The PDK used here is ASAP7 with modified .lib files: the timing, capacitance and power values were changed, while the .lef, .gds and wire RC files are unchanged. All results below are for the modified .lib, and differ from what the original PDK gives.

$ cat config.mk
export PLATFORM = asap7
export DESIGN_NAME = bram_frame_reader
export DESIGN_NICKNAME = d
export VERILOG_FILES = /design/src/rtl/bram_frame_reader.sv
export SDC_FILE = /design/constraint.sdc
export NUM_CORES = 1
export LEC_CHECK = 0
export ABC_AREA = 0
export BC_NLDM_LIB_FILES = /design/modified/asap7sc7p5t_AO_RVT_FF_nldm_211120.lib /design/modified/asap7sc7p5t_INVBUF_RVT_FF_nldm_220122.lib /design/modified/asap7sc7p5t_OA_RVT_FF_nldm_211120.lib /design/modified/asap7sc7p5t_SIMPLE_RVT_FF_nldm_211120.lib /design/modified/asap7sc7p5t_SEQ_RVT_FF_nldm_220123.lib
export BUFFER_PORTS_ARGS = -buffer_cell BUFx4_ASAP7_75t_R
export CAP_MARGIN = 20
export CORE_MARGIN = 0.5
export CORE_UTILIZATION = 40
export CORNER = BC
export DETAILED_ROUTE_END_ITERATION = 7
export SLEW_MARGIN = 20
export SYNTH_ARGS = -nofsm -noshare
export SYNTH_HDL_FRONTEND = slang
export SYNTH_SLANG_ARGS = --single-unit
$ cat constraint.sdc
# times in ps, capacitances in fF
create_clock -name clk -period 199 [get_ports clk]
set_input_delay 9.95 -clock clk [delete_from_list [all_inputs] [get_ports clk]]
set_output_delay 9.95 -clock clk [all_outputs]
set_load 0.5 [all_outputs]
$ cat src/rtl/bram_frame_reader.sv
`default_nettype none
// ============================================================================
// Module   : bram_frame_reader
// Purpose  : Reads a frame from a circular BRAM region into a valid/ready
//            stream with last-beat marking. Optional abort: READER_ABORT_EN.
// Revision : 1.0
// ============================================================================
module bram_frame_reader #(
    parameter int DATA_W = 8,
    parameter int DEPTH  = 2048,
    parameter int ADDR_W = $clog2(DEPTH),
    parameter int LEN_W  = ADDR_W + 1
) (
    input  logic              clk,
    input  logic              rstn,
    input  logic              i_start,
    input  logic [ADDR_W-1:0] i_base_addr,
    input  logic [LEN_W-1:0]  i_len,
`ifdef READER_ABORT_EN
    input  logic              i_abort,
`endif
    output logic              o_busy,
    output logic              o_done,
    output logic              o_rden,
    output logic [ADDR_W-1:0] o_raddr,
    input  logic [DATA_W-1:0] i_rdata,
    output logic [DATA_W-1:0] o_tdata,
    output logic              o_tvalid,
    output logic              o_tlast,
    input  logic              i_tready
);

    localparam logic [ADDR_W-1:0] c_ADDR_MAX = ADDR_W'(DEPTH - 1);

    typedef enum logic [1:0] {
        S_IDLE  = 2'd0,
        S_READ  = 2'd1,
        S_DRAIN = 2'd2
    } state_t;

    state_t             r_state;
    state_t             w_state_nxt;

    logic [ADDR_W-1:0]  r_addr;
    logic [LEN_W-1:0]   r_len;
    logic [LEN_W-1:0]   r_rd_cnt;
    logic               r_inflight;
    logic               r_inflight_last;
    logic [DATA_W-1:0]  r_mem_data [2];
    logic               r_mem_last [2];
    logic               r_wr_ptr;
    logic               r_rd_ptr;
    logic [1:0]         r_count;
    logic               r_done;

    logic               w_abort;
    logic               w_hs;
    logic               w_last_rd;
    logic               w_room;
    logic [2:0]         w_occ;
    logic               w_rden;
    logic               w_done_nxt;
    logic               w_flush;
    logic               w_load;
    logic [ADDR_W-1:0]  w_addr_inc;

`ifdef READER_ABORT_EN
    assign w_abort = i_abort;
`else
    assign w_abort = 1'b0;
`endif

    assign o_tvalid   = (r_count != 2'd0);
    assign o_tdata    = r_mem_data[r_rd_ptr];
    assign o_tlast    = o_tvalid & r_mem_last[r_rd_ptr];
    assign o_busy     = (r_state != S_IDLE);
    assign o_done     = r_done;
    assign o_rden     = w_rden;
    assign o_raddr    = r_addr;

    assign w_hs       = o_tvalid & i_tready;
    assign w_last_rd  = (r_rd_cnt == (r_len - LEN_W'(1)));
    // A word leaving this cycle frees its slot, which keeps 1 word/clk.
    assign w_occ      = 3'(r_count) + 3'(r_inflight) - 3'(w_hs);
    assign w_room     = (w_occ < 3'd2);
    assign w_load     = (r_state == S_IDLE) && i_start && (i_len != '0);
    assign w_addr_inc = (r_addr == c_ADDR_MAX) ? '0 : r_addr + ADDR_W'(1);

    always_ff @(posedge clk or negedge rstn) begin
        if (!rstn) begin
            r_state <= S_IDLE;
        end else begin
            r_state <= w_state_nxt;
        end
    end

    always_comb begin
        w_state_nxt = r_state;
        w_rden      = 1'b0;
        w_done_nxt  = 1'b0;
        w_flush     = 1'b0;
        case (r_state)
            S_IDLE: begin
                if (i_start) begin
                    if (i_len != '0) begin
                        w_state_nxt = S_READ;
                    end else begin
                        w_done_nxt = 1'b1;
                    end
                end
            end
            S_READ: begin
                if (w_abort) begin
                    w_state_nxt = S_IDLE;
                    w_flush     = 1'b1;
                    w_done_nxt  = 1'b1;
                end else if (w_room) begin
                    w_rden = 1'b1;
                    if (w_last_rd) begin
                        w_state_nxt = S_DRAIN;
                    end
                end
            end
            S_DRAIN: begin
                if (w_abort) begin
                    w_state_nxt = S_IDLE;
                    w_flush     = 1'b1;
                    w_done_nxt  = 1'b1;
                end else if (w_hs && o_tlast) begin
                    w_state_nxt = S_IDLE;
                    w_done_nxt  = 1'b1;
                end
            end
            default: begin
                w_state_nxt = S_IDLE;
            end
        endcase
    end

    always_ff @(posedge clk or negedge rstn) begin
        if (!rstn) begin
            r_addr          <= '0;
            r_len           <= '0;
            r_rd_cnt        <= '0;
            r_inflight      <= 1'b0;
            r_inflight_last <= 1'b0;
            r_mem_data[0]   <= '0;
            r_mem_data[1]   <= '0;
            r_mem_last[0]   <= 1'b0;
            r_mem_last[1]   <= 1'b0;
            r_wr_ptr        <= 1'b0;
            r_rd_ptr        <= 1'b0;
            r_count         <= 2'd0;
            r_done          <= 1'b0;
        end else begin
            r_done <= w_done_nxt;

            if (w_load) begin
                r_addr   <= i_base_addr;
                r_len    <= i_len;
                r_rd_cnt <= '0;
            end else if (w_rden) begin
                r_addr   <= w_addr_inc;
                r_rd_cnt <= r_rd_cnt + LEN_W'(1);
            end

            r_inflight      <= w_rden;
            r_inflight_last <= w_last_rd;

            // Abort drops both the queued words and the read still in the BRAM pipe.
            if (w_flush) begin
                r_count    <= 2'd0;
                r_wr_ptr   <= 1'b0;
                r_rd_ptr   <= 1'b0;
                r_inflight <= 1'b0;
            end else begin
                if (r_inflight) begin
                    r_mem_data[r_wr_ptr] <= i_rdata;
                    r_mem_last[r_wr_ptr] <= r_inflight_last;
                    r_wr_ptr             <= ~r_wr_ptr;
                end
                if (w_hs) begin
                    r_rd_ptr <= ~r_rd_ptr;
                end
                r_count <= r_count + 2'(r_inflight) - 2'(w_hs);
            end
        end
    end

endmodule
`default_nettype wire
$ cat asap7_excerpts/config.mk
# Some lines of asap7/config.mk
# The design's config.mk overrides what is set with ?=.
export DONT_USE_CELLS          = *x1p*_ASAP7* *xp*_ASAP7*
export DONT_USE_CELLS          += SDF* ICG*
export MIN_ROUTING_LAYER       ?= M2
export MIN_CLK_ROUTING_LAYER   ?= M4
export MAX_ROUTING_LAYER       ?= M7
$ cat asap7_excerpts/tech.lef
# Some lines of asap7/lef/asap7_tech_1x_201209.lef
LAYER M1
  TYPE ROUTING ;
  DIRECTION VERTICAL ;
  PITCH 0.036 ;
  WIDTH 0.018 ;
END M1
LAYER M2
  TYPE ROUTING ;
  DIRECTION HORIZONTAL ;
  WIDTH 0.018 ;
  PITCH 0.045 0.036 ;
END M2
LAYER M3
  TYPE ROUTING ;
  DIRECTION VERTICAL ;
  PITCH 0.036 ;
  WIDTH 0.018 ;
END M3
LAYER M4
  TYPE ROUTING ;
  DIRECTION HORIZONTAL ;
  PITCH 0.048 ;
  WIDTH 0.024 ;
END M4
LAYER M5
  TYPE ROUTING ;
  DIRECTION VERTICAL ;
  PITCH 0.048 ;
  WIDTH 0.024 ;
END M5
LAYER M6
  TYPE ROUTING ;
  DIRECTION HORIZONTAL ;
  PITCH 0.064 ;
  WIDTH 0.032 ;
END M6
LAYER M7
  TYPE ROUTING ;
  DIRECTION VERTICAL ;
  PITCH 0.064 ;
  WIDTH 0.032 ;
  TYPE ROUTING ;
  DIRECTION VERTICAL ;
END M7
# Some lines of asap7/lef/asap7sc7p5t_28_R_1x_220121a.lef
SITE asap7sc7p5t
  CLASS CORE ;
  SIZE 0.054 BY 0.270 ;
END asap7sc7p5t
$ cat asap7_excerpts/setRC.tcl
# Some lines of asap7/setRC.tcl
# Resistance in kohm and capacitance in fF, per um of wire. Final timing uses extracted values instead.
set_layer_rc -layer M2 -resistance 4.62311E-02 -capacitance 1.84542E-01
set_layer_rc -layer M3 -resistance 3.63251E-02 -capacitance 1.53955E-01
set_layer_rc -layer M4 -resistance 2.03083E-02 -capacitance 1.89434E-01
set_layer_rc -layer M5 -resistance 1.93005E-02 -capacitance 1.71593E-01
set_layer_rc -layer M6 -resistance 1.18619E-02 -capacitance 1.76146E-01
set_layer_rc -layer M7 -resistance 1.25311E-02 -capacitance 1.47030E-01
set_wire_rc -signal -resistance 3.23151E-02 -capacitance 1.73323E-01
set_wire_rc -clock -resistance 5.13971E-02 -capacitance 1.44549E-01
$ cat asap7_excerpts/modified/cells.lib
/* modified .lib (not the original values) */
/* Excerpt of the modified library that the flow read. Cells: for some kinds of gate, the type with
   the most total area after synthesis of the first run. It also covers part of the worst setup path
   after layout of the first run. Some of that path's arcs have their delay table, with only the
   index points near the path's slews and loads. Of an arc's conditions, only those that set its
   delay on the path are kept. Further tables are examples, with their first few index points only.
   Units and nominal conditions, the same in each file, are given once. Everything else is left out.
   */
/* /design/modified/asap7sc7p5t_AO_RVT_FF_nldm_211120.lib (modified) */
library (asap7sc7p5t_AO_RVT_FF_nldm_211120) {
  delay_model : table_lookup;
  capacitive_load_unit (1,ff);
  leakage_power_unit : "1pW";
  time_unit : "1ps";
  voltage_unit : "1V";
  nom_voltage : 0.77;
  lu_table_template (delay_template_7x7_x1) {
    variable_1 : input_net_transition;
    variable_2 : total_output_net_capacitance;
  }
  power_lut_template (power_template_7x7_x1) {
    variable_1 : input_transition_time;
    variable_2 : total_output_net_capacitance;
  }
  cell (AO21x1_ASAP7_75t_R) {
    area : 0.08748;
    leakage_power () {
      value : 127.123;
    }
    pin (Y) {
      direction : output;
      function : "(A1 * A2) + (B)";
      timing () {
        related_pin : "A1";
        timing_sense : positive_unate;
        timing_type : combinational;
        cell_rise (delay_template_7x7_x1) {
          index_1 ("5, 10");
          index_2 ("0.72, 1.44, 2.88");
          values ( \
            "10.2136, 12.0977, 15.4726", \
            "10.9408, 12.8281, 16.1984" \
          );
        }
      }
      internal_power () {
        related_pin : "B";
        when : "(!A1 * !A2)";
        rise_power (power_template_7x7_x1) {
          index_1 ("5, 10, 20");
          index_2 ("0.72, 1.44, 2.88");
          values ( \
            "0.200546, 0.209981, 0.218163", \
            "0.190917, 0.19868, 0.207149", \
            "0.185279, 0.192316, 0.20126" \
          );
        }
      }
    }
    pin (A1) {
      direction : input;
      capacitance : 0.73781;
    }
    pin (A2) {
      direction : input;
      capacitance : 0.754666;
    }
    pin (B) {
      direction : input;
      capacitance : 0.755011;
    }
  }
}
/* /design/modified/asap7sc7p5t_INVBUF_RVT_FF_nldm_220122.lib (modified) */
library (asap7sc7p5t_INVBUF_RVT_FF_nldm_211120) {
  lu_table_template (delay_template_7x7_x1) {
    variable_1 : input_net_transition;
    variable_2 : total_output_net_capacitance;
  }
  cell (BUFx2_ASAP7_75t_R) {
    area : 0.0729;
    leakage_power () {
      value : 93.9369;
    }
    pin (Y) {
      direction : output;
      function : "A";
      timing () {
        related_pin : "A";
        timing_sense : positive_unate;
        timing_type : combinational;
        cell_rise (delay_template_7x7_x1) {
          index_1 ("5, 10");
          index_2 ("1.44, 2.88");
          values ( \
            "11.9347, 14.0856", \
            "13.3688, 15.5142" \
          );
        }
      }
    }
    pin (A) {
      direction : input;
      capacitance : 0.628976;
    }
  }
  cell (INVx1_ASAP7_75t_R) {
    area : 0.04374;
    leakage_power () {
      value : 47.2935;
    }
    pin (Y) {
      direction : output;
      function : "!A";
      timing () {
        related_pin : "A";
        timing_sense : negative_unate;
        timing_type : combinational;
        cell_rise (delay_template_7x7_x1) {
          index_1 ("5, 10, 20");
          index_2 ("0.72, 1.44");
          values ( \
            "5.61139, 7.74504", \
            "7.20825, 9.56193", \
            "9.46811, 12.5945" \
          );
        }
      }
    }
    pin (A) {
      direction : input;
      capacitance : 0.868319;
    }
  }
}
/* /design/modified/asap7sc7p5t_OA_RVT_FF_nldm_211120.lib (modified) */
library (asap7sc7p5t_OA_RVT_FF_nldm_211120) {
  lu_table_template (delay_template_7x7_x1) {
    variable_1 : input_net_transition;
    variable_2 : total_output_net_capacitance;
  }
  cell (OA21x2_ASAP7_75t_R) {
    area : 0.10206;
    leakage_power () {
      value : 113.657;
    }
    pin (Y) {
      direction : output;
      function : "(A1 * B) + (A2 * B)";
      timing () {
        related_pin : "B";
        timing_sense : positive_unate;
        timing_type : combinational;
        when : "(A1 * !A2)";
        cell_rise (delay_template_7x7_x1) {
          index_1 ("10, 20");
          index_2 ("1.44, 2.88");
          values ( \
            "17.6529, 20.2786", \
            "19.4995, 22.1216" \
          );
        }
      }
    }
    pin (A1) {
      direction : input;
      capacitance : 0.587439;
    }
    pin (A2) {
      direction : input;
      capacitance : 0.616065;
    }
    pin (B) {
      direction : input;
      capacitance : 0.604505;
    }
  }
}
/* /design/modified/asap7sc7p5t_SIMPLE_RVT_FF_nldm_211120.lib (modified) */
library (asap7sc7p5t_SIMPLE_RVT_FF_nldm_250407) {
  lu_table_template (delay_template_7x7) {
    variable_1 : input_net_transition;
    variable_2 : total_output_net_capacitance;
  }
  power_lut_template (power_template_7x7) {
    variable_1 : input_transition_time;
    variable_2 : total_output_net_capacitance;
  }
  cell (AND2x2_ASAP7_75t_R) {
    area : 0.08748;
    cell_leakage_power : 123.376;
    leakage_power () {
      value : 123.376;
    }
    pin (Y) {
      direction : output;
      function : "(A * B)";
    }
    pin (A) {
      direction : input;
      capacitance : 0.718219;
    }
    pin (B) {
      direction : input;
      capacitance : 0.732804;
    }
  }
  cell (AND4x2_ASAP7_75t_R) {
    area : 0.11664;
    pin (Y) {
      direction : output;
      function : "(A * B * C * D)";
      timing () {
        related_pin : "A";
        timing_sense : positive_unate;
        timing_type : combinational;
        cell_rise (delay_template_7x7) {
          index_1 ("5, 10, 20");
          index_2 ("1.44, 2.88");
          values ( \
            "24.5575, 27.9318", \
            "25.769, 29.1395", \
            "28.485, 31.849" \
          );
        }
      }
    }
    pin (A) {
      direction : input;
      capacitance : 0.834197;
    }
    pin (B) {
      direction : input;
      capacitance : 0.779325;
    }
    pin (C) {
      direction : input;
      capacitance : 0.776436;
    }
    pin (D) {
      direction : input;
      capacitance : 0.798954;
    }
  }
  cell (AND5x2_ASAP7_75t_R) {
    area : 0.2916;
    pin (Y) {
      direction : output;
      function : "(A * B * C * D * E)";
      timing () {
        related_pin : "D";
        timing_sense : positive_unate;
        timing_type : combinational;
        cell_rise (delay_template_7x7) {
          index_1 ("10, 20, 40, 80");
          index_2 ("5.76, 11.52");
          values ( \
            "37.8221, 47.1653", \
            "39.4613, 48.8075", \
            "41.9469, 51.3527", \
            "45.1517, 54.7152" \
          );
        }
      }
    }
    pin (A) {
      direction : input;
      capacitance : 1.38002;
    }
    pin (B) {
      direction : input;
      capacitance : 1.31902;
    }
    pin (C) {
      direction : input;
      capacitance : 1.3594;
    }
    pin (D) {
      direction : input;
      capacitance : 1.3171;
    }
    pin (E) {
      direction : input;
      capacitance : 1.30222;
    }
  }
  cell (NAND2x1_ASAP7_75t_R) {
    area : 0.08748;
    cell_leakage_power : 97.8506;
    leakage_power () {
      value : 97.8506;
    }
    pin (Y) {
      direction : output;
      function : "(!A) + (!B)";
      timing () {
        related_pin : "A";
        timing_sense : negative_unate;
        timing_type : combinational;
        cell_rise (delay_template_7x7) {
          index_1 ("5, 10, 20");
          index_2 ("0.72, 1.44, 2.88");
          values ( \
            "5.9713, 7.51304, 10.51", \
            "7.23336, 8.78431, 11.8016", \
            "9.46661, 11.312, 14.4483" \
          );
        }
      }
    }
    pin (A) {
      direction : input;
      capacitance : 1.24083;
    }
    pin (B) {
      direction : input;
      capacitance : 1.24263;
    }
  }
  cell (NOR2x1_ASAP7_75t_R) {
    area : 0.08748;
    cell_leakage_power : 45.8729;
    leakage_power () {
      value : 45.8729;
    }
    pin (Y) {
      direction : output;
      function : "(!A * !B)";
      timing () {
        related_pin : "A";
        timing_sense : negative_unate;
        timing_type : combinational;
        cell_rise (delay_template_7x7) {
          index_1 ("5, 10");
          index_2 ("0.72, 1.44, 2.88");
          values ( \
            "4.87375, 6.23068, 8.88466", \
            "5.74918, 7.14942, 9.81667" \
          );
        }
      }
    }
    pin (A) {
      direction : input;
      capacitance : 1.27464;
    }
    pin (B) {
      direction : input;
      capacitance : 1.2919;
    }
  }
  cell (OR4x1_ASAP7_75t_R) {
    area : 0.10206;
    cell_leakage_power : 67.6072;
    leakage_power () {
      value : 67.6072;
    }
    pin (Y) {
      direction : output;
      function : "(A) + (B) + (C) + (D)";
      timing () {
        related_pin : "A";
        timing_sense : positive_unate;
        timing_type : combinational;
        cell_rise (delay_template_7x7) {
          index_1 ("5, 10, 20");
          index_2 ("0.72, 1.44, 2.88");
          values ( \
            "6.24284, 7.53182, 9.9492", \
            "7.13484, 8.42537, 10.8498", \
            "8.36442, 9.68068, 12.1258" \
          );
        }
      }
    }
    pin (A) {
      direction : input;
      capacitance : 0.689777;
    }
    pin (B) {
      direction : input;
      capacitance : 0.644327;
    }
    pin (C) {
      direction : input;
      capacitance : 0.642951;
    }
    pin (D) {
      direction : input;
      capacitance : 0.661965;
    }
  }
  cell (TIEHIx1_ASAP7_75t_R) {
    area : 0.04374;
    cell_leakage_power : 0.709174;
    leakage_power () {
      value : 0.709174;
    }
    pin (H) {
      direction : output;
      function : "1";
    }
  }
  cell (XNOR2x1_ASAP7_75t_R) {
    area : 0.17496;
    pin (Y) {
      direction : output;
      function : "(A * B) + (!A * !B)";
      timing () {
        related_pin : "B";
        timing_sense : positive_unate;
        timing_type : combinational;
        when : "A";
        cell_rise (delay_template_7x7) {
          index_1 ("10, 20");
          index_2 ("0.72, 1.44");
          values ( \
            "17.3821, 19.0256", \
            "19.3452, 21.0061" \
          );
        }
      }
    }
    pin (A) {
      direction : input;
      capacitance : 1.9334;
    }
    pin (B) {
      direction : input;
      capacitance : 1.95413;
    }
  }
  cell (XNOR2x2_ASAP7_75t_R) {
    area : 0.16038;
    cell_leakage_power : 234.635;
    leakage_power () {
      value : 234.635;
    }
    pin (Y) {
      direction : output;
      function : "(A * B) + (!A * !B)";
      internal_power () {
        related_pin : "B";
        rise_power (power_template_7x7) {
          index_1 ("5, 10");
          index_2 ("1.44, 2.88, 5.76");
          values ( \
            "1.87064, 1.90016, 1.92521", \
            "1.85277, 1.88052, 1.90711" \
          );
        }
      }
    }
    pin (A) {
      direction : input;
      capacitance : 1.24458;
    }
    pin (B) {
      direction : input;
      capacitance : 1.16649;
    }
  }
}
/* /design/modified/asap7sc7p5t_SEQ_RVT_FF_nldm_220123.lib (modified) */
library (asap7sc7p5t_SEQ_RVT_FF_nldm_220123) {
  lu_table_template (delay_template_7x7) {
    variable_1 : input_net_transition;
    variable_2 : total_output_net_capacitance;
  }
  power_lut_template (passive_power_template_7x1) {
    variable_1 : input_transition_time;
  }
  cell (DFFASRHQNx1_ASAP7_75t_R) {
    area : 0.37908;
    leakage_power () {
      value : 139.19;
    }
    pin (QN) {
      direction : output;
      function : "IQN";
      timing () {
        related_pin : "CLK";
        timing_sense : non_unate;
        timing_type : rising_edge;
        cell_rise (delay_template_7x7) {
          index_1 ("5, 10, 20");
          index_2 ("2.88, 5.76");
          values ( \
            "43.5271, 52.6244", \
            "44.9634, 54.0588", \
            "47.5086, 56.6069" \
          );
        }
      }
    }
    pin (CLK) {
      direction : input;
      capacitance : 0.669192;
      internal_power () {
        when : "(!D * !RESETN * !SETN * !QN)";
        rise_power (passive_power_template_7x1) {
          index_1 ("5, 10, 20");
          values ( \
            "0.317775, 0.313177, 0.308723" \
          );
        }
      }
    }
    pin (D) {
      direction : input;
      capacitance : 0.829161;
    }
    pin (RESETN) {
      direction : input;
      capacitance : 1.06787;
    }
    pin (SETN) {
      direction : input;
      capacitance : 1.54873;
    }
    ff (IQN,IQNN) {
      clear : "!SETN";
      clocked_on : "CLK";
      next_state : "!D";
      preset : "!RESETN";
    }
  }
}
Results with the modified .lib:
### The excerpt's cells in the synthesized netlist of the first run

Cells by type:

| library cell | number | area of all instances (sq um) |
|---|---|---|
| DFFASRHQNx1 | 62 | 23.503 |
| AO21x1 | 47 | 4.112 |
| XNOR2x2 | 23 | 3.689 |
| NOR2x1 | 32 | 2.799 |
| INVx1 | 44 | 1.925 |
| AND2x2 | 21 | 1.837 |
| OA21x2 | 18 | 1.837 |
| NAND2x1 | 20 | 1.750 |
| BUFx2 | 17 | 1.239 |
| OR4x1 | 11 | 1.123 |
| AND4x2 | 8 | 0.933 |
| AND5x2 | 1 | 0.292 |
| XNOR2x1 | 1 | 0.175 |
| TIEHIx1 | 1 | 0.044 |
| types not in the excerpt (18) | 69 | 7.829 |
| all cells | 375 | 53.086 |

### Cell delays on the worst setup path of the routed design of the first run

Loads are pin plus wire capacitance. Wire resistance can move a delay away from a plain table lookup.

| start of the path | value |
|---|---|
| path kind | register -> register |
| clock arrival at the launching flip-flop | 43.3 ps |

Arcs:

| library cell | arc | transitions | wire delay to the input (ps) | input transition (ps) | load capacitance (fF) | arc delay (ps) | arrival at the output (ps) |
|---|---|---|---|---|---|---|---|
| DFFASRHQNx1 | CLK to QN | rise to rise | 0.0 | 15.7 | 3.09 | 47.0 | 90.3 |
| AND5x2 | D to Y | rise to rise | 0.2 | 27.2 | 3.54 | 36.6 | 127.1 |
| AND4x2 | A to Y | rise to rise | 0.4 | 19.0 | 1.97 | 29.4 | 156.9 |
| XNOR2x1 | B to Y | rise to rise | 0.0 | 13.9 | 0.99 | 18.7 | 175.7 |
| OA21x2 | B to Y | rise to rise | 0.1 | 14.6 | 2.67 | 20.7 | 196.5 |
| AND3x1 | C to Y | rise to rise | 0.2 | 12.7 | 0.91 | 19.4 | 216.0 |
| AND4x2 | A to Y | rise to rise | 0.1 | 10.5 | 1.05 | 25.0 | 241.1 |

| end of the path | value |
|---|---|
| data arrival time | 241.2 ps |
| required time | 229.8 ps |
| path slack | -11.3 ps |

Results with the modified .lib:
==> results of run 1 <==
==> cells by family (layout without fill, tap and decap cells) <==
group                  after synthesis  count (layout)  synth area share (%)
buffers and inverters               64             234                  6.51
AO/OA/AOI/OAI                       82              82                  15.4
other                                1              62                0.0824
AND/OR/NAND/NOR                    135             135                  24.4
XOR/XNOR                            31              31                  9.39
flip-flops                          62              62                  44.3
==> where the power goes <==
| group | switching [mW] | internal [mW] | leakage [nW] |
|---|---|---|---|
| clock | 0.209 | 0.391 | 1.84 |
| combinational | 0.776 | 1.66 | 39.6 |
| sequential | 0.196 | 0.683 | 5.17 |
| total | 1.18 | 2.73 | 46.7 |
==> state kept, by name, summed over array words and instances (netlist names) <==
signal / count
r_mem_last: 2
r_inflight: 1
r_rd_cnt: 12
r_mem_data: 16
r_len: 12
o_done: 1
r_inflight_last: 1
r_wr_ptr: 1
r_rd_ptr: 1
r_state: 2
o_raddr: 11
r_count: 2
==> metal layers <==
| layer | wire, um | GRT usage (%) | vias to the layer above |
|---|---|---|---|
| M3 | 521 | 17.9 | 170 |
| M6 | 0 | 0 | 0 |
| M4 | 69 | 2.61 | 30 |
| M7 | 0 | 0 | - |
| M1 | - | - | 1643 |
| M2 | 425 | 20.0 | 2222 |
| M5 | 20 | 2.41 | 0 |
==> what timing repair did <==
item                                   in CTS  in global routing
gates cloned                                0                  0
setup endpoints to repair                   6                  9
pin swaps                                   7                  8
resized for setup                           4                  7
setup buffers                               7                  5
endpoints found under the hold margin      87                  3
hold buffers                               53                  3
==> area by class of cell <==
cell class / count / share of cell area (%)
well taps: 84 / 3.28
repair buffers: 173 / 21.0
tie cells: 62 / 3.63
flip-flops and latches: 62 / 31.5
clock inverters: 2 / 0.156
multi-input cells: 248 / 35.2
inverters: 45 / 2.68
clock buffers: 14 / 2.56
==> worst register-to-register path, stage delays in order (launching register included) <==
cell and delay [ps]:
DFFASRHQNx1 47, AND5x2 37, AND4x2 30, XNOR2x1 19, OA21x2 21, AND3x1 20, AND4x2 25
==> final timing paths <==
| kind | from | endpoint | slack (ps) | cells after the start |
|---|---|---|---|---|
| worst min register to register | r_inflight_last | r_mem_last[0] | 47 | 2 |
| min in group asynchronous | rstn | r_count[0] | 6 | 3 |
| worst max register to register | r_len[1] | r_inflight_last | -11 | 6 |
| worst max-delay path | r_len[1] | r_inflight_last | -11 | 6 |
| worst min-delay path | i_len[10] | r_len[10] | 2 | 4 |
| max in group asynchronous | rstn | o_raddr[9] | 149 | 3 |
==> cell usage in the layout (no fill, tap or decap), types with 11 or more instances in the layout <==
master	netlist	final
AND2x2	21	21
AND3x1	16	15
AO21x1	47	47
BUFx2	17	56
BUFx3	1	51
BUFx4	0	68
DFFASRHQNx1	62	62
INVx1	44	44
NAND2x1	20	17
NOR2x1	32	32
OA21x2	18	18
OR4x1	11	11
TIEHIx1	1	62
XNOR2x2	23	23
==> through the flow <==
step                      std cells  power, mW  setup slack (ps)
after CTS                       683       3.85             -10.8
after detailed placement        607       3.16             -8.04
after floorplan                 436       2.46             -25.4
after global placement          607       3.14             -7.42
final                           690       3.91             -11.3
after global routing            690       4.02             -14.8
==> results.toml, run 1 <==
[global_routing]
grt_pass1_vias = 3954
grtUsageTotal_pct = 8.77
grt_max_degree = 63
grt_overflow = 0
grt_pass1_wl_um = 1740

[die]
fp.dieW_um = 12.5
start_util_pct = 40.9
dieArea_sq_um = 157
core_sq_um = 130
ioPinCount = 59
die_h_um = 12.5
rows = 42

[timing]
final_max_slew_viol_count = 0
tightest_slew_ps = 165
period_needed_ps = 210
rsz0062_at_grt = "true"
max_freq_mhz = 4750
worst_clock_skew_ps = 3.10
fin_tns_setup_ps = -66.2
finalHoldViolations = 0
setup_viol = 14
setup_slack_ps = -11.3
whs_ps = 2.27
maxSlewHeadroom_pct = 48.6
period_share_pct = 106

[yosys]
yosysMostFrequentCell = "DFFASRHQNx1"
synth_area_sq_um = 53.1
yosysWarnings = 1
synth_area_leaders = "DFFASRHQNx1 (44%), AO21x1 (7.7%), XNOR2x2 (6.9%)"
yosysTopAreaCellShare_pct = 44.3
syn_area_per_cell_sq_um = 0.142
async_reset_ff_share_pct = 100
synth-seq-area-share_pct = 44.3
synth.largest_area_cell = "DFFASRHQNx1"
syn_inst = 375
synthFlopType = "DFFASRHQNx1"
yosysUniqueCellTypes = 32
synthTopCellsByCount = "DFFASRHQNx1 (62), AO21x1 (47), INVx1 (44)"
ys_seq_elements = 62

[setup_path]
cp_max_fo = 4
cp.required_ps = 230
worst_setup_path_start_kind = "register"
cp_slowest_stage_delay_ps = 47
slowest_stage = "DFFASRHQNx1"
critPathBufInv = 0
crit_chain = "AND5x2, AND4x2, XNOR2x1, OA21x2, AND3x1, AND4x2"
cpMostUsedCell = "AND4x2"
cp.arrival_ps = 241
critPathCaptureType = "register"
path_class = "reg -> reg"
critical_path.top_delay_family = "simple AND/OR/NAND/NOR gates"

[cells_and_area]
drive_gt1_share_pct = 46.4
final_area_sq_um = 74.6
nets = 636
regArea_sq_um = 23.5
multi_input_area_sq_um = 26.3
final_util_pct = 57.5
num_antenna_cells = 0
nFillCells = 704
area_growth_syn_to_layout_pct = 40.6

[cts]
clk_path_buf_depth = 2
clkSinkCount = 62
cts.clk_slew.worst_paths_ps = 18
clk_latency_ps = 45
cts_root_buffer = "BUFx4"
cts_tree = "built"
numCtsBuffers = 9
htree_levels = 3

[power_and_ir_drop]
p_leak_nw = 46.7
ir_worst_vdd_v = 0.0141
pwr_density_cell_nw_per_um2 = 52400

[route]
num_vias = 4065
drt_wl_total_um = 1040
drt_iter0_drc = 24
firstDrtPassIters = 4
viasPerCell = 5.89
ant_nets = 0
routedWlPerCell_um = 1.50
drc = 0

[status]
status = "finished, violations left"
violations = "negative setup slack"

[placement]
io_buffers = 58
gp_congestion = 0.541
dp_hpwl_um = 743
place_area_sq_um = 67.0

[min_path]
hp-class = "in -> reg"

[job]
drv_cap = 0
Power figures use the tool's default switching activity.
==> run 2: changes to the inputs <==
--- a/config.mk
+++ b/config.mk
@@ -13,6 +13,8 @@
 export CORE_UTILIZATION = 40
 export CORNER = BC
 export DETAILED_ROUTE_END_ITERATION = 7
+export PLACE_DENSITY = 0.71
+export RECOVER_POWER = 100
 export SLEW_MARGIN = 20
 export SYNTH_ARGS = -nofsm -noshare
 export SYNTH_HDL_FRONTEND = slang
Results with the modified .lib:
==> run 2 against run 1 <==
Worst hold slack better by 0.45 ps. The flow still finishes with violations (negative setup slack). Largest cell class unchanged. Utilization fell by 0.69 points. Clock skew down 0.54 ps. Global-route usage down 0.099 points. Critical endpoint unchanged. Via count grew 1.6%. Cell count unchanged.
==> results.toml, run 2 (synthesis gave the netlist of run 1 again) <==
[route]
num_vias = 4129
drt_wl_total_um = 1040
drt_iter0_drc = 71
ant_nets = 0
wl_m4_um = 86
top_layer_used = "M5"
drc = 0
routedWlPerCell_um = 1.51
firstDrtPassIters = 4
routedLengthm2_um = 394
viasPerCell = 5.98
route.m3.wl_um = 538

[timing]
whs_ps = 2.72
maxSlewHeadroom_pct = 16.7
period_share_pct = 105
finalHoldViolations = 0
max_freq_mhz = 4760
worst_clock_skew_ps = 2.55
tightest_slew_ps = 267
final_max_slew_viol_count = 0
period_needed_ps = 210
fin_tns_setup_ps = -44.2
setup_slack_ps = -10.9
rsz0062_at_grt = "true"
setup_viol = 9

[setup_path]
cp.required_ps = 230
crit_chain = "AND5x2, AND4x2, XNOR2x1, OA21x2, AND3x1, AND4x2"
cp_max_fo = 4
cp.arrival_ps = 241
cp_slowest_stage_delay_ps = 47
worst_setup_path_start_kind = "register"
critPathBufInv = 0
cpMostUsedCell = "AND4x2"
critPathCaptureType = "register"
critical_path.top_delay_family = "simple AND/OR/NAND/NOR gates"
slowest_stage = "DFFASRHQNx1"
path_class = "reg -> reg"

[die]
dieArea_sq_um = 157
ioPinCount = 59
core_sq_um = 130
fp.dieW_um = 12.5
die_h_um = 12.5
start_util_pct = 40.9
rows = 42

[cells_and_area]
final_util_pct = 56.8
nets = 636
top_register = "r_mem_data"
reg_top3 = "r_mem_data x16, r_len x12, r_rd_cnt x12"
final_cell_mix = "BUFx4 (67), BUFx2 (64), DFFASRHQNx1 (62), TIEHIx1 (62), BUFx3 (48)"
final_cells = 690
layout_commonest_cell = "BUFx4"
multi_input_area_sq_um = 26.2
area_growth_syn_to_layout_pct = 38.9
final_area_sq_um = 73.7
largest_register_ffs = 16
drive_gt1_share_pct = 45.9
nFillCells = 640
num_antenna_cells = 0
regArea_sq_um = 23.5

[cts]
clk_path_buf_depth = 2
cts_root_buffer = "BUFx4"
cts_tree = "built"
numCtsBuffers = 9
htree_levels = 3
cts.clk_slew.worst_paths_ps = 17
clk_latency_ps = 44
clkSinkCount = 62

[min_path]
hp-class = "in -> reg"

[power_and_ir_drop]
pwr_density_cell_nw_per_um2 = 50700
p_leak_nw = 45.3
p_total_mw = 3.74
ir_worst_vdd_v = 0.0172

[status]
status = "finished, violations left"
violations = "negative setup slack"

[placement]
dp_hpwl_um = 727
io_buffers = 58
place_area_sq_um = 67.0
post-place-cells = 608
gp_congestion = 0.613
post-place-ws_ps = -8.42

[global_routing]
grt_overflow = 0
grt_pass1_wl_um = 1710
grt_max_degree = 63
grtUsageTotal_pct = 8.67
grt_pass1_vias = 4018

[job]
drv_cap = 0
-- run 2: metal layers --
metal,vias up,global-route usage (%)
M1,1642,-
M2,2226,19.1
M3,226,18.1
M4,35,2.43
M5,0,2.80
M6,0,0
M7,-,0
-- run 2: power breakdown --
part / switching (mW) / total, mW / internal, mW / leakage [nW]
combinational: 0.768 / 2.38 / 1.61 / 38.8
clock: 0.210 / 0.490 / 0.279 / 1.40
sequential: 0.191 / 0.874 / 0.683 / 5.17
-- run 2: cell type report --
class,instances,share of cell area [%]
clock buffer,13,1.92
clock inverter,3,0.297
inverter,45,2.67
multi-input combinational,248,35.5
sequential,62,31.9
tap,84,3.32
tie,62,3.68
timing repair buffer,173,20.7
-- run 2: final timing paths --
| path | from | to | slack (ps) | cells past startpoint |
|---|---|---|---|---|
| setup / recovery | r_len[3] | r_inflight_last | -11 | 6 |
| max in group asynchronous | rstn | o_raddr[5] | 95 | 4 |
| hold / removal | i_base_addr[0] | o_raddr[0] | 3 | 4 |
| setup reg to reg | r_len[3] | r_inflight_last | -11 | 6 |
| min in group asynchronous | rstn | o_raddr[8] | 31 | 3 |
| hold reg to reg | r_inflight_last | r_mem_last[0] | 46 | 2 |
-- run 2: worst register-to-register path, stage by stage, from the launching register on --
cell         delay (ps)
DFFASRHQNx1          47
AND5x2               36
AND4x2               30
XNOR2x1              18
OA21x2               21
AND3x1               20
AND4x2               25
-- run 2: timing repair --
item,4_1_cts,5_1_grt
gates resized for setup,5,1
pin swaps,14,4
endpoints found under the hold margin,95,2
setup buffers,6,4
hold buffers,55,2
endpoints found under the setup margin,6,8
